$ cat config.mk
export PLATFORM = asap7
export DESIGN_NAME = proc_gen
export DESIGN_NICKNAME = d
export VERILOG_FILES = /design/src/rtl/proc_gen_pkg.sv /design/src/rtl/proc_gen_alu.sv /design/src/rtl/proc_gen.sv
export SDC_FILE = /design/constraint.sdc
export NUM_CORES = 1
export LEC_CHECK = 0
export ABC_AREA = 1
export BUFFER_PORTS_ARGS = -buffer_cell BUFx4_ASAP7_75t_R
export CAP_MARGIN = 20
export CORE_MARGIN = 1
export CORE_UTILIZATION = 30
export CORNER = TC
export DETAILED_ROUTE_END_ITERATION = 16
export GPL_TIMING_DRIVEN = 0
export PLACE_DENSITY = 0.58
export SLEW_MARGIN = 10
export SYNTH_ARGS = -nofsm -noshare
export SYNTH_HDL_FRONTEND = slang
export SYNTH_SLANG_ARGS = --single-unit
$ cat constraint.sdc
# times in ps, capacitances in fF
create_clock -name Clock -period 595 [get_ports Clock]
set_input_delay 59.5 -clock Clock [delete_from_list [all_inputs] [get_ports Clock]]
set_output_delay 59.5 -clock Clock [all_outputs]
set_load 2 [all_outputs]
$ cat src/rtl/proc_gen_pkg.sv
// Shared opcodes, T-step encoding and decode helper for the proc_gen datapath.
package proc_gen_pkg;

  localparam logic [2:0] OP_MV  = 3'b000;
  localparam logic [2:0] OP_MVI = 3'b001;
  localparam logic [2:0] OP_ADD = 3'b010;
  localparam logic [2:0] OP_SUB = 3'b011;
  localparam logic [2:0] OP_AND = 3'b100;
  localparam logic [2:0] OP_OR  = 3'b101;
  localparam logic [2:0] OP_XOR = 3'b110;
  localparam logic [2:0] OP_SHL = 3'b111;

  localparam logic [1:0] T0 = 2'd0;
  localparam logic [1:0] T1 = 2'd1;
  localparam logic [1:0] T2 = 2'd2;
  localparam logic [1:0] T3 = 2'd3;

  // Moves finish in T1; everything else runs through the A/G accumulator.
  function automatic logic is_move(input logic [2:0] op);
    return (op == OP_MV) || (op == OP_MVI);
  endfunction

endpackage

$ cat src/rtl/proc_gen_alu.sv
// Combinational 8-op ALU for proc_gen. With PROC_FLAGS_EN defined it also
// produces a carry/borrow/shift-out bit.
module proc_gen_alu
  import proc_gen_pkg::*;
#(
  parameter int N = 8
) (
  input  logic [N-1:0] i_a,
  input  logic [N-1:0] i_b,
  input  logic [2:0]   i_op,
  output logic [N-1:0] o_result
`ifdef PROC_FLAGS_EN
  ,output logic        o_carry
`endif
);

  localparam int SW = $clog2(N);

  logic [SW-1:0] w_sh;
  assign w_sh = i_b[SW-1:0];

  always_comb begin
    o_result = '0;
    case (i_op)
      OP_ADD:  o_result = i_a + i_b;
      OP_SUB:  o_result = i_a - i_b;
      OP_AND:  o_result = i_a & i_b;
      OP_OR:   o_result = i_a | i_b;
      OP_XOR:  o_result = i_a ^ i_b;
      OP_SHL:  o_result = i_a << w_sh;
      default: o_result = i_b;
    endcase
  end

`ifdef PROC_FLAGS_EN
  // One extra MSB catches carry-out, borrow (A<B) and the last bit shifted out.
  logic [N:0] w_add, w_sub, w_shl;
  assign w_add = {1'b0, i_a} + {1'b0, i_b};
  assign w_sub = {1'b0, i_a} - {1'b0, i_b};
  assign w_shl = {1'b0, i_a} << w_sh;

  always_comb begin
    o_carry = 1'b0;
    case (i_op)
      OP_ADD:  o_carry = w_add[N];
      OP_SUB:  o_carry = w_sub[N];
      OP_SHL:  o_carry = w_shl[N];
      default: o_carry = 1'b0;
    endcase
  end
`endif

endmodule

$ cat src/rtl/proc_gen.sv
// Multi-cycle bus processor: 2^RSEL x N register file, A/G accumulator, shared
// bus mux and T0..T3 sequencer. Define PROC_FLAGS_EN to add Z/C flag outputs.
module proc_gen
  import proc_gen_pkg::*;
#(
  parameter int N    = 8,
  parameter int RSEL = 2
) (
  input  logic            Clock,
  input  logic            Resetn,
  input  logic [N-1:0]    Data,
  input  logic            w,
  input  logic [2:0]      F,
  input  logic [RSEL-1:0] Rx,
  input  logic [RSEL-1:0] Ry,
  output logic            Done,
  output logic [N-1:0]    BusWires,
  output logic            Busy
`ifdef PROC_FLAGS_EN
  ,output logic           Z,
  output logic            C
`endif
);

  localparam int NREG = 2 ** RSEL;

  logic [1:0]                r_tstep;
  logic [2:0]                r_f;
  logic [RSEL-1:0]           r_rx, r_ry;
  logic [NREG-1:0][N-1:0]    r_regs;
  logic [N-1:0]              r_a, r_g;
  logic [N-1:0]              w_bus, w_alu;
  logic                      w_move;

  assign w_move = is_move(r_f);

  // One source per T-step; idle steps drive zero.
  always_comb begin
    w_bus = '0;
    case (r_tstep)
      T1: begin
        if (r_f == OP_MV)       w_bus = r_regs[r_ry];
        else if (r_f == OP_MVI) w_bus = Data;
        else                    w_bus = r_regs[r_rx];
      end
      T2:      w_bus = r_regs[r_ry];
      T3:      w_bus = r_g;
      default: w_bus = '0;
    endcase
  end

  assign BusWires = w_bus;
  assign Busy     = (r_tstep != T0);
  assign Done     = (r_tstep == T3) || ((r_tstep == T1) && w_move);

`ifdef PROC_FLAGS_EN
  logic w_carry;
  proc_gen_alu #(.N(N)) u_alu (
    .i_a      (r_a),
    .i_b      (w_bus),
    .i_op     (r_f),
    .o_result (w_alu),
    .o_carry  (w_carry)
  );
`else
  proc_gen_alu #(.N(N)) u_alu (
    .i_a      (r_a),
    .i_b      (w_bus),
    .i_op     (r_f),
    .o_result (w_alu)
  );
`endif

  always_ff @(posedge Clock or negedge Resetn) begin
    if (!Resetn) begin
      r_tstep <= T0;
      r_f     <= '0;
      r_rx    <= '0;
      r_ry    <= '0;
      r_regs  <= '0;
      r_a     <= '0;
      r_g     <= '0;
    end else begin
      case (r_tstep)
        T0: if (w) begin
          r_f     <= F;
          r_rx    <= Rx;
          r_ry    <= Ry;
          r_tstep <= T1;
        end
        T1: begin
          if (w_move) begin
            r_regs[r_rx] <= w_bus;
            r_tstep      <= T0;
          end else begin
            r_a     <= w_bus;
            r_tstep <= T2;
          end
        end
        T2: begin
          r_g     <= w_alu;
          r_tstep <= T3;
        end
        default: begin
          r_regs[r_rx] <= w_bus;
          r_tstep      <= T0;
        end
      endcase
    end
  end

`ifdef PROC_FLAGS_EN
  // Flags move only with G, so moves leave them untouched.
  always_ff @(posedge Clock or negedge Resetn) begin
    if (!Resetn) begin
      Z <= 1'b0;
      C <= 1'b0;
    end else if (r_tstep == T2) begin
      Z <= (w_alu == '0);
      C <= w_carry;
    end
  end
`endif

endmodule

==> summary.txt, run 1 <==
Routing
  – WL M3: 822 µm
  – Via density: 6.76
  – Initial DRC count: 65
  – Drt pass-1 iters: 3
  – Top Layer Used: M5
  – M4 Wirelength: 130 µm
  – Drt wl/cell: 2.15 µm
  – Wl on M2: 781 µm
  – Post-Route WL: 1.76 mm
  – Via Count: 5544
  – Post-detailed-route count of antenna-violating nets: 0
  – Post-route DRC: 0

Layout
  – Layout cell share with drive strength beyond 1: 0.198
  – Antenna Cells: 0
  – Area growth from synthesis to layout: 13.9%
  – Nets: 720
  – Commonest non-fill, non-tap cell in the layout: NOR2x1
  – Most frequent cells in the layout: NOR2x1, INVx1, AO21x1, DFFASRHQNx1, TIEHIx1

Setup path
  – Critical Path Start Type: flip-flop
  – Critical Path Most Common Cell: AOI21x1
  – CP max stage delay: 89 ps
  – Critical path buffers and inverters: 2
  – Critical-path cell with the highest stage delay: DFFASRHQNx1
  – CP Capture Type: flip-flop
  – Crit path DAT: 613 ps
  – Crit-path max FO: 9
  – Crit path max-delay family: simple AND/OR/NAND/NOR gates
  – Crit Path Class: flip-flop to flip-flop
  – Crit-path cells: NAND2x2, INVx4, NAND2x2, NOR2x2, AOI21x1, AOI21x1, NOR2x2, NOR2x1, XOR2x2, MAJx2, INVx1, FAx1, NAND3x1, AOI21x1, AND2x2, OAI21x1, NAND2x1, AOI21x1
  – Required time worst endpoint: 642 ps

Clocking
  – Skew-Pair Late Insertion Delay: 64 ps
  – CTS Root Cell: BUFx4
  – Max Buffers Root-to-Sink: 2
  – Cts hold-fix bufs: 0
  – TritonCTS buffer count: 9
  – Clock transition at path regs: 21 ps
  – CTS resizes: 0
  – Htree depth: 3
  – # clock sinks: 57
  – Post-CTS Setup Repair Bufs: 0
  – CTS tree: done

Timing
  – Slew @ Worst Pin: 150 ps
  – RSZ-0062 raised after global routing: false
  – Fin. max-slew vios: 0
  – Setup_tns: 0 ps
  – Clock Skew: 5.02 ps
  – Final setup viols: 0
  – Final worst path period need: 566 ps
  – Period utilization: 0.951
  – Slew headroom: 0.531
  – Achievable Freq: 1.77 GHz
  – Setup ws final: 29.0 ps
  – Final Hold Viols: 0

Placed design
  – Port Buffers: 27
  – Place WS: 36.4 ps
  – Global placer's final weighted congestion: 0.562
  – HPWL after detailed placement: 1.37 mm

Floorplan
  – IO Pins: 28
  – Core Area: 240 µm²
  – Width of the die: 17.6 µm
  – FP Rows: 57
  – Starting Density: 0.305
  – Die H: 17.6 µm
  – Total die area: 311 µm²

Synth
  – Mapped Cells: 607
  – Largest cells by area after synthesis: DFFASRHQNx1, NOR2x1, AO21x1, OAI21x1, NAND2x1
  – Synth async-reset ratio: 1.00
  – Synthesized area: 73.3 µm²
  – Synthesized area per cell: 0.121 µm²
  – Post-synth top area cell: DFFASRHQNx1
  – Post-synth top area share: 0.295
  – Ys flop type: DFFASRHQNx1
  – Synth unique cells: 39
  – Ys Warns: 1
  – Yosys reg bits: 57
  – Seq/Total Area, Yosys: 0.295

Flow run
  – MaxCap Viol Count: 0

Global route
  – Grt ovf: 0
  – Vias in the first global route: 5034
  – Largest net degree at the start of global routing: 58
  – Global-route usage over all layers: 0.0713
  – First-pass GRT wire length: 2.73 mm

Worst hold path
  – Worst hold path class: input port to asynchronous set/reset pin

Run status
  – Status: finished clean
[stage by stage]
step / instance area (µm²) / utilization / cells / hold slack (ps)
floorplan: 75.8 / - / 663 / 38.3
global placement: 81.9 / 0.341 / 804 / 58.7
detailed placement: 81.9 / 0.341 / 804 / 59.1
CTS: 83.5 / 0.348 / 820 / 21.7
global route: 83.5 / 0.348 / 820 / 18.9
finish: 83.5 / 0.348 / 820 / 22.4
[routing by layer]
| layer | global-route usage | vias to the layer above |
|---|---|---|
| M3 | 0.137 | 274 |
| M2 | 0.183 | 3097 |
| M6 | 0 | 0 |
| M4 | 0.0127 | 26 |
| M1 | - | 2147 |
| M5 | 0.0159 | 0 |
| M7 | 0 | - |
[worst paths after layout]
kind / start / endpoint / slack, ps / cells past startpoint
worst max-delay path: r_f[2]$_DFFE_PN0P_ / r_g[7]$_DFFE_PN0P_ / 29 / 18
worst min-delay path: Resetn / r_rx[1]$_DFFE_PN0P_ / 22 / 1
worst max register to register: r_f[2]$_DFFE_PN0P_ / r_g[7]$_DFFE_PN0P_ / 29 / 18
worst min register to register: r_g[0]$_DFFE_PN0P_ / r_g[0]$_DFFE_PN0P_ / 59 / 1
max in group asynchronous: Resetn / r_g[5]$_DFFE_PN0P_ / 534 / 1
min in group Clock: F[1] / r_f[1]$_DFFE_PN0P_ / 24 / 2
[synth_stat cells, types with 10 or more instances]
| cell | n |
|---|---|
| BUFx2 | 16 |
| NAND2x1 | 49 |
| AO21x1 | 71 |
| AND2x2 | 14 |
| INVx1 | 79 |
| DFFASRHQNx1 | 57 |
| OAI22x1 | 18 |
| AOI21x1 | 36 |
| NOR2x1 | 100 |
| OA21x2 | 16 |
| AOI22x1 | 15 |
| AND3x1 | 12 |
| OAI21x1 | 38 |
| OR3x1 | 10 |
[flip-flops by register name, summed over array words and instances, names as in the netlist]
signal   count
r_a          8
r_f          3
r_g          8
r_regs      32
r_rx         2
r_ry         2
r_tstep      2
[cells by family after synthesis]
family | after synthesis | synth area share
other | 1 | 0.000597
AND/OR/NAND/NOR | 216 | 0.281
flip-flops | 57 | 0.295
adder cells (fa/ha/maj) | 3 | 0.00636
buffers and inverters | 116 | 0.0893
XOR/XNOR | 4 | 0.00875
AO/OA/AOI/OAI | 210 | 0.320
[final cells by class]
class / instances / area, µm²
Fill cell: 1205 / 157
Multi-Input combinational cell: 433 / 45.1
Sequential cell: 57 / 21.6
Inverter: 88 / 4.04
Tap cell: 114 / 3.32
Timing Repair Buffer: 27 / 2.76
Buffer: 28 / 2.51
Tie cell: 57 / 2.49
Clock buffer: 12 / 1.37
Clock inverter: 4 / 0.306
Power of run 1 is left out: the tool's default activity adds up to more than one toggle a clock period on the data nets, which glitch-free logic cannot reach.
==> run 2, diff against run 1 <==
--- a/config.mk
+++ b/config.mk
@@ -12,7 +12,6 @@
 export CORE_UTILIZATION = 30
 export CORNER = TC
 export DETAILED_ROUTE_END_ITERATION = 16
-export GPL_TIMING_DRIVEN = 0
 export PLACE_DENSITY = 0.58
 export SLEW_MARGIN = 10
 export SYNTH_ARGS = -nofsm -noshare
==> run 2 against run 1 <==
Worst hold slack got worse by 3.6 ps. Final area fell by 1.7%. Sequential share of layout area rose by 0.44 points. Critical path type unchanged. Critical endpoint unchanged. Largest cell class unchanged.
==> summary.txt, run 2 (synthesis results as in run 1) <==
Setup path
  – Critical Path Start Type: flip-flop
  – Crit-path max FO: 9
  – Crit-path cells: NOR2x2, INVx1, OAI22x1, OAI21x1, AOI21x1, NOR2x2, NOR2x1, XOR2x2, MAJx2, INVx1, FAx1, NAND3x1, AOI21x1, AND2x2, OAI21x1, NAND2x1, AOI21x1
  – Crit path DAT: 594 ps
  – CP Capture Type: flip-flop
  – Critical-path cell with the highest stage delay: DFFASRHQNx1
  – Critical Path Most Common Cell: AOI21x1
  – CP max stage delay: 93 ps
  – Required time worst endpoint: 642 ps
  – Worst reg2reg setup slack: 48 ps
  – Crit Path Class: flip-flop to flip-flop

Clocking
  – CTS Root Cell: BUFx4
  – Clock transition at path regs: 24 ps
  – CTS resizes: 0
  – Htree depth: 3
  – TritonCTS buffer count: 9
  – Post-CTS Setup Repair Bufs: 0
  – Cts hold-fix bufs: 0
  – Skew-Pair Late Insertion Delay: 64 ps
  – # clock sinks: 57
  – CTS tree: done
  – Max Buffers Root-to-Sink: 2

Placed design
  – Place WS: 53.1 ps
  – HPWL after detailed placement: 1.36 mm
  – Port Buffers: 27
  – Global placer's final weighted congestion: 0.601
  – DP Cell Count: 788

Floorplan
  – FP Rows: 57
  – Die H: 17.6 µm
  – Total die area: 311 µm²
  – Core Area: 240 µm²
  – IO Pins: 28
  – Width of the die: 17.6 µm
  – Starting Density: 0.305

Timing
  – RSZ-0062 raised after global routing: false
  – Slew @ Worst Pin: 157 ps
  – Fin. max-slew vios: 0
  – Period utilization: 0.919
  – Setup ws final: 48.4 ps
  – Slew headroom: 0.508
  – Achievable Freq: 1.83 GHz
  – Final hold slack: 18.8 ps
  – Final setup viols: 0
  – Setup_tns: 0 ps
  – Final Hold Viols: 0
  – Clock Skew: 4.81 ps
  – Final worst path period need: 547 ps

Layout
  – Biggest register: r_regs
  – Area growth from synthesis to layout: 12.0%
  – Nets: 704
  – Layout cell share with drive strength beyond 1: 0.180
  – Commonest non-fill, non-tap cell in the layout: NOR2x1
  – Layout Cells excl Fill: 804
  – Antenna Cells: 0
  – Max FFs per register: 32
  – Most frequent cells in the layout: NOR2x1, INVx1, AO21x1, DFFASRHQNx1, TIEHIx1
  – Top Registers: r_regs x32, r_a x8, r_g x8

Routing
  – Initial DRC count: 128
  – Drt wl/cell: 2.20 µm
  – Post-detailed-route count of antenna-violating nets: 0
  – Via density: 6.87
  – Drt pass-1 iters: 4
  – Post-route DRC: 0
  – Via Count: 5527
  – Post-Route WL: 1.77 mm

Global route
  – Grt ovf: 0
  – Global-route usage over all layers: 0.0710
  – First-pass GRT wire length: 2.71 mm
  – Vias in the first global route: 4883
  – Largest net degree at the start of global routing: 58

Worst hold path
  – Worst hold path class: input port to asynchronous set/reset pin

Flow run
  – MaxCap Viol Count: 0

Run status
  – Status: finished clean
[run 2: per-layer routing]
| metal | global-route usage | vias up | wire length (µm) |
|---|---|---|---|
| M1 | - | 2115 | - |
| M2 | 0.179 | 3105 | 763 |
| M3 | 0.136 | 272 | 843 |
| M4 | 0.0129 | 35 | 122 |
| M5 | 0.0187 | 0 | 42 |
| M6 | 0 | 0 | 0 |
| M7 | 0 | - | 0 |
[run 2: cell type report]
type                       count  area, µm²
tie                           57       2.49
tap                          114       3.32
inverter                      88       4.04
clock buffer                  11       1.30
fill                        1230        158
sequential                    57       21.6
clock inverter                 5      0.452
timing repair buffer          39       3.81
multi-input combinational    433       45.1
[run 2: path summary, 6_finish.rpt]
path,cells past startpoint,startpoint,end
min in group Clock,2,Ry[1],r_ry[1]$_DFFE_PN0P_
max in group asynchronous,1,Resetn,r_f[2]$_DFFE_PN0P_
min,1,Resetn,r_regs[25]$_DFFE_PN0P_
max reg2reg,17,r_rx[0]$_DFFE_PN0P_,r_g[7]$_DFFE_PN0P_
max,17,r_rx[0]$_DFFE_PN0P_,r_g[7]$_DFFE_PN0P_
min reg2reg,1,r_g[0]$_DFFE_PN0P_,r_g[0]$_DFFE_PN0P_
[run 2: through the flow]
step,area [µm²],util
floorplan,75.8,-
global placement,80.4,0.335
detailed placement,80.4,0.335
CTS,82.1,0.342
global route,82.1,0.342
finish,82.1,0.342
[run 2: worst max-delay path, delay by kind of cell (launching register included)]
family	cells	cell delay, ps
buf+inv	2	66
xor+xnor	1	34
compound gates	6	108
fa+ha+maj	2	58
simple gates	6	164
flops	1	93
Power of run 2 is left out for the same reason.
==> run 3, diff against run 2 <==
--- a/config.mk
+++ b/config.mk
@@ -6,13 +6,14 @@
 export NUM_CORES = 1
 export LEC_CHECK = 0
 export ABC_AREA = 1
-export BUFFER_PORTS_ARGS = -buffer_cell BUFx4_ASAP7_75t_R
 export CAP_MARGIN = 20
+export CORE_ASPECT_RATIO = 0.8
 export CORE_MARGIN = 1
 export CORE_UTILIZATION = 30
 export CORNER = TC
 export DETAILED_ROUTE_END_ITERATION = 16
-export PLACE_DENSITY = 0.58
+export DONT_BUFFER_PORTS = 1
+export PLACE_DENSITY = 0.57
 export SLEW_MARGIN = 10
 export SYNTH_ARGS = -nofsm -noshare
 export SYNTH_HDL_FRONTEND = slang
==> run 3 against run 2 <==
Critical path depth unchanged. Fmax up 0.25%. Setup slack better by 1.4 ps. Worst hold slack worse by 3.8 ps. Critical path type unchanged.
==> summary.txt, run 3 (synthesis results as in run 1) <==
Run status
  – Status: finished clean

Setup path
  – Critical Path Most Common Cell: AOI21x1
  – Crit path DAT: 591 ps
  – Required time worst endpoint: 641 ps
  – Worst reg2reg setup slack: 50 ps
  – CP max stage delay: 92 ps
  – CP Capture Type: flip-flop
  – Crit-path max FO: 13
  – Critical-path cell with the highest stage delay: DFFASRHQNx1
  – Crit. Startpoint: r_rx[0]$_DFFE_PN0P_
  – Crit-path cells: INVx1, NAND2x1, OAI22x1, OAI21x1, AOI21x1, NOR2x2, NOR2x1, XOR2x2, MAJx2, INVx1, FAx1, NAND3x1, AOI21x1, AND2x2, OAI21x1, NAND2x1, AOI21x1
  – Crit Path Class: flip-flop to flip-flop
  – FF-to-FF End: r_g[7]$_DFFE_PN0P_
  – Worst reg2reg path depth: 17
  – Critical Path Start Type: flip-flop
  – Worst r2r src: r_rx[0]$_DFFE_PN0P_
  – Worst Setup EP: r_g[7]$_DFFE_PN0P_

Timing
  – Final worst path period need: 545 ps
  – Final setup viols: 0
  – Slew @ Worst Pin: 161 ps
  – Final Hold Viols: 0
  – RSZ-0062 raised after global routing: false
  – Clock Skew: 5.13 ps
  – Setup_tns: 0 ps
  – Achievable Freq: 1.83 GHz
  – Period utilization: 0.916
  – Fin. max-slew vios: 0
  – Slew headroom: 0.496

Floorplan
  – IO Pins: 28
  – FP Rows: 51
  – Width of the die: 19.5 µm
  – Die H: 16.0 µm
  – Starting Density: 0.305
  – Core Area: 240 µm²
  – Total die area: 311 µm²

Layout
  – Biggest register: r_regs
  – Max FFs per register: 32
  – FILL cells: 1193
  – Commonest non-fill, non-tap cell in the layout: NOR2x1
  – Nets: 692
  – Antenna Cells: 0
  – Area growth from synthesis to layout: 9.41%
  – Most frequent cells in the layout: NOR2x1, INVx1, AO21x1, DFFASRHQNx1, TIEHIx1
  – Layout cell share with drive strength beyond 1: 0.165
  – Top Registers: r_regs x32, r_a x8, r_g x8

Routing
  – Via Count: 5541
  – Drt wl/cell: 2.35 µm
  – Post-Route WL: 1.83 mm
  – Drt pass-1 iters: 4
  – Via density: 7.10
  – Post-detailed-route count of antenna-violating nets: 0
  – Initial DRC count: 89
  – Post-route DRC: 0

Clocking
  – Htree depth: 3
  – CTS tree: done
  – CTS Root Cell: BUFx4
  – Clock transition at path regs: 23 ps
  – Cts hold-fix bufs: 6
  – Max Buffers Root-to-Sink: 2
  – # clock sinks: 57
  – Skew-Pair Late Insertion Delay: 64 ps
  – Post-CTS Setup Repair Bufs: 0
  – TritonCTS buffer count: 9

Placed design
  – HPWL after detailed placement: 1.41 mm
  – Port Buffers: 0
  – Global placer's final weighted congestion: 0.589

Flow run
  – MaxCap Viol Count: 0

Global route
  – Grt ovf: 0
  – Global-route usage over all layers: 0.0721
  – First-pass GRT wire length: 2.81 mm
  – Vias in the first global route: 4834
  – Largest net degree at the start of global routing: 58

Worst hold path
  – Worst hold path class: input port to asynchronous set/reset pin
-- run 3: worst min path at each step --
| stage | startpoint | to | slack, ps | cells after the start |
|---|---|---|---|---|
| after floorplan | Resetn | r_a[0]$_DFFE_PN0P_ | 38 | 0 |
| after global placement | Resetn | r_g[3]$_DFFE_PN0P_ | 41 | 0 |
| after detailed placement | Resetn | r_g[3]$_DFFE_PN0P_ | 41 | 0 |
| after CTS | Ry[1] | r_ry[1]$_DFFE_PN0P_ | 0.1 | 1 |
| after global routing | Rx[1] | r_rx[1]$_DFFE_PN0P_ | 11 | 2 |
| final | Resetn | r_g[1]$_DFFE_PN0P_ | 15 | 2 |
-- run 3: final cells by class --
cell class | instances | area, µm² | area share
Sequential cell | 57 | 21.6 | 0.269
Tie cell | 57 | 2.49 | 0.0311
Inverter | 88 | 4.04 | 0.0503
Clock buffer | 12 | 1.34 | 0.0167
Clock inverter | 4 | 0.321 | 0.00400
Tap cell | 102 | 2.97 | 0.0371
Timing Repair Buffer | 27 | 2.32 | 0.0289
Multi-Input combinational cell | 433 | 45.1 | 0.563
-- run 3: metrics by stage --
step / hold WS, ps / instances / util / worst slack [ps] / cell area (µm²)
2_1_floorplan: 38.3 / 663 / - / 97.3 / 75.8
3_3_place_gp: 40.8 / 754 / 0.324 / 57.5 / 77.7
3_5_place_dp: 41.1 / 754 / 0.324 / 53.0 / 77.7
4_1_cts: 0.123 / 776 / 0.333 / 51.4 / 79.9
5_1_grt: 10.8 / 780 / 0.334 / 29.4 / 80.2
6_report: 15.0 / 780 / 0.334 / 49.8 / 80.2
-- run 3: metal layers --
layer,wire [µm],part of all wire,vias to the layer above,track usage
M4,202,0.11,25,0.0245
M1,-,-,2091,-
M7,0,0,-,0
M3,773,0.42,363,0.121
M5,25,0.014,0,0.0120
M6,0,0,0,0
M2,830,0.45,3062,0.197
-- run 3: worst max-delay path, delay by kind of cell (launching register included) --
kind            cells  cell delay, ps
buf+inv             2              44
compound gates      6             114
xor+xnor            1              32
fa+ha+maj           2              57
simple gates        6             184
flops               1              92
Power of run 3 is left out for the same reason.
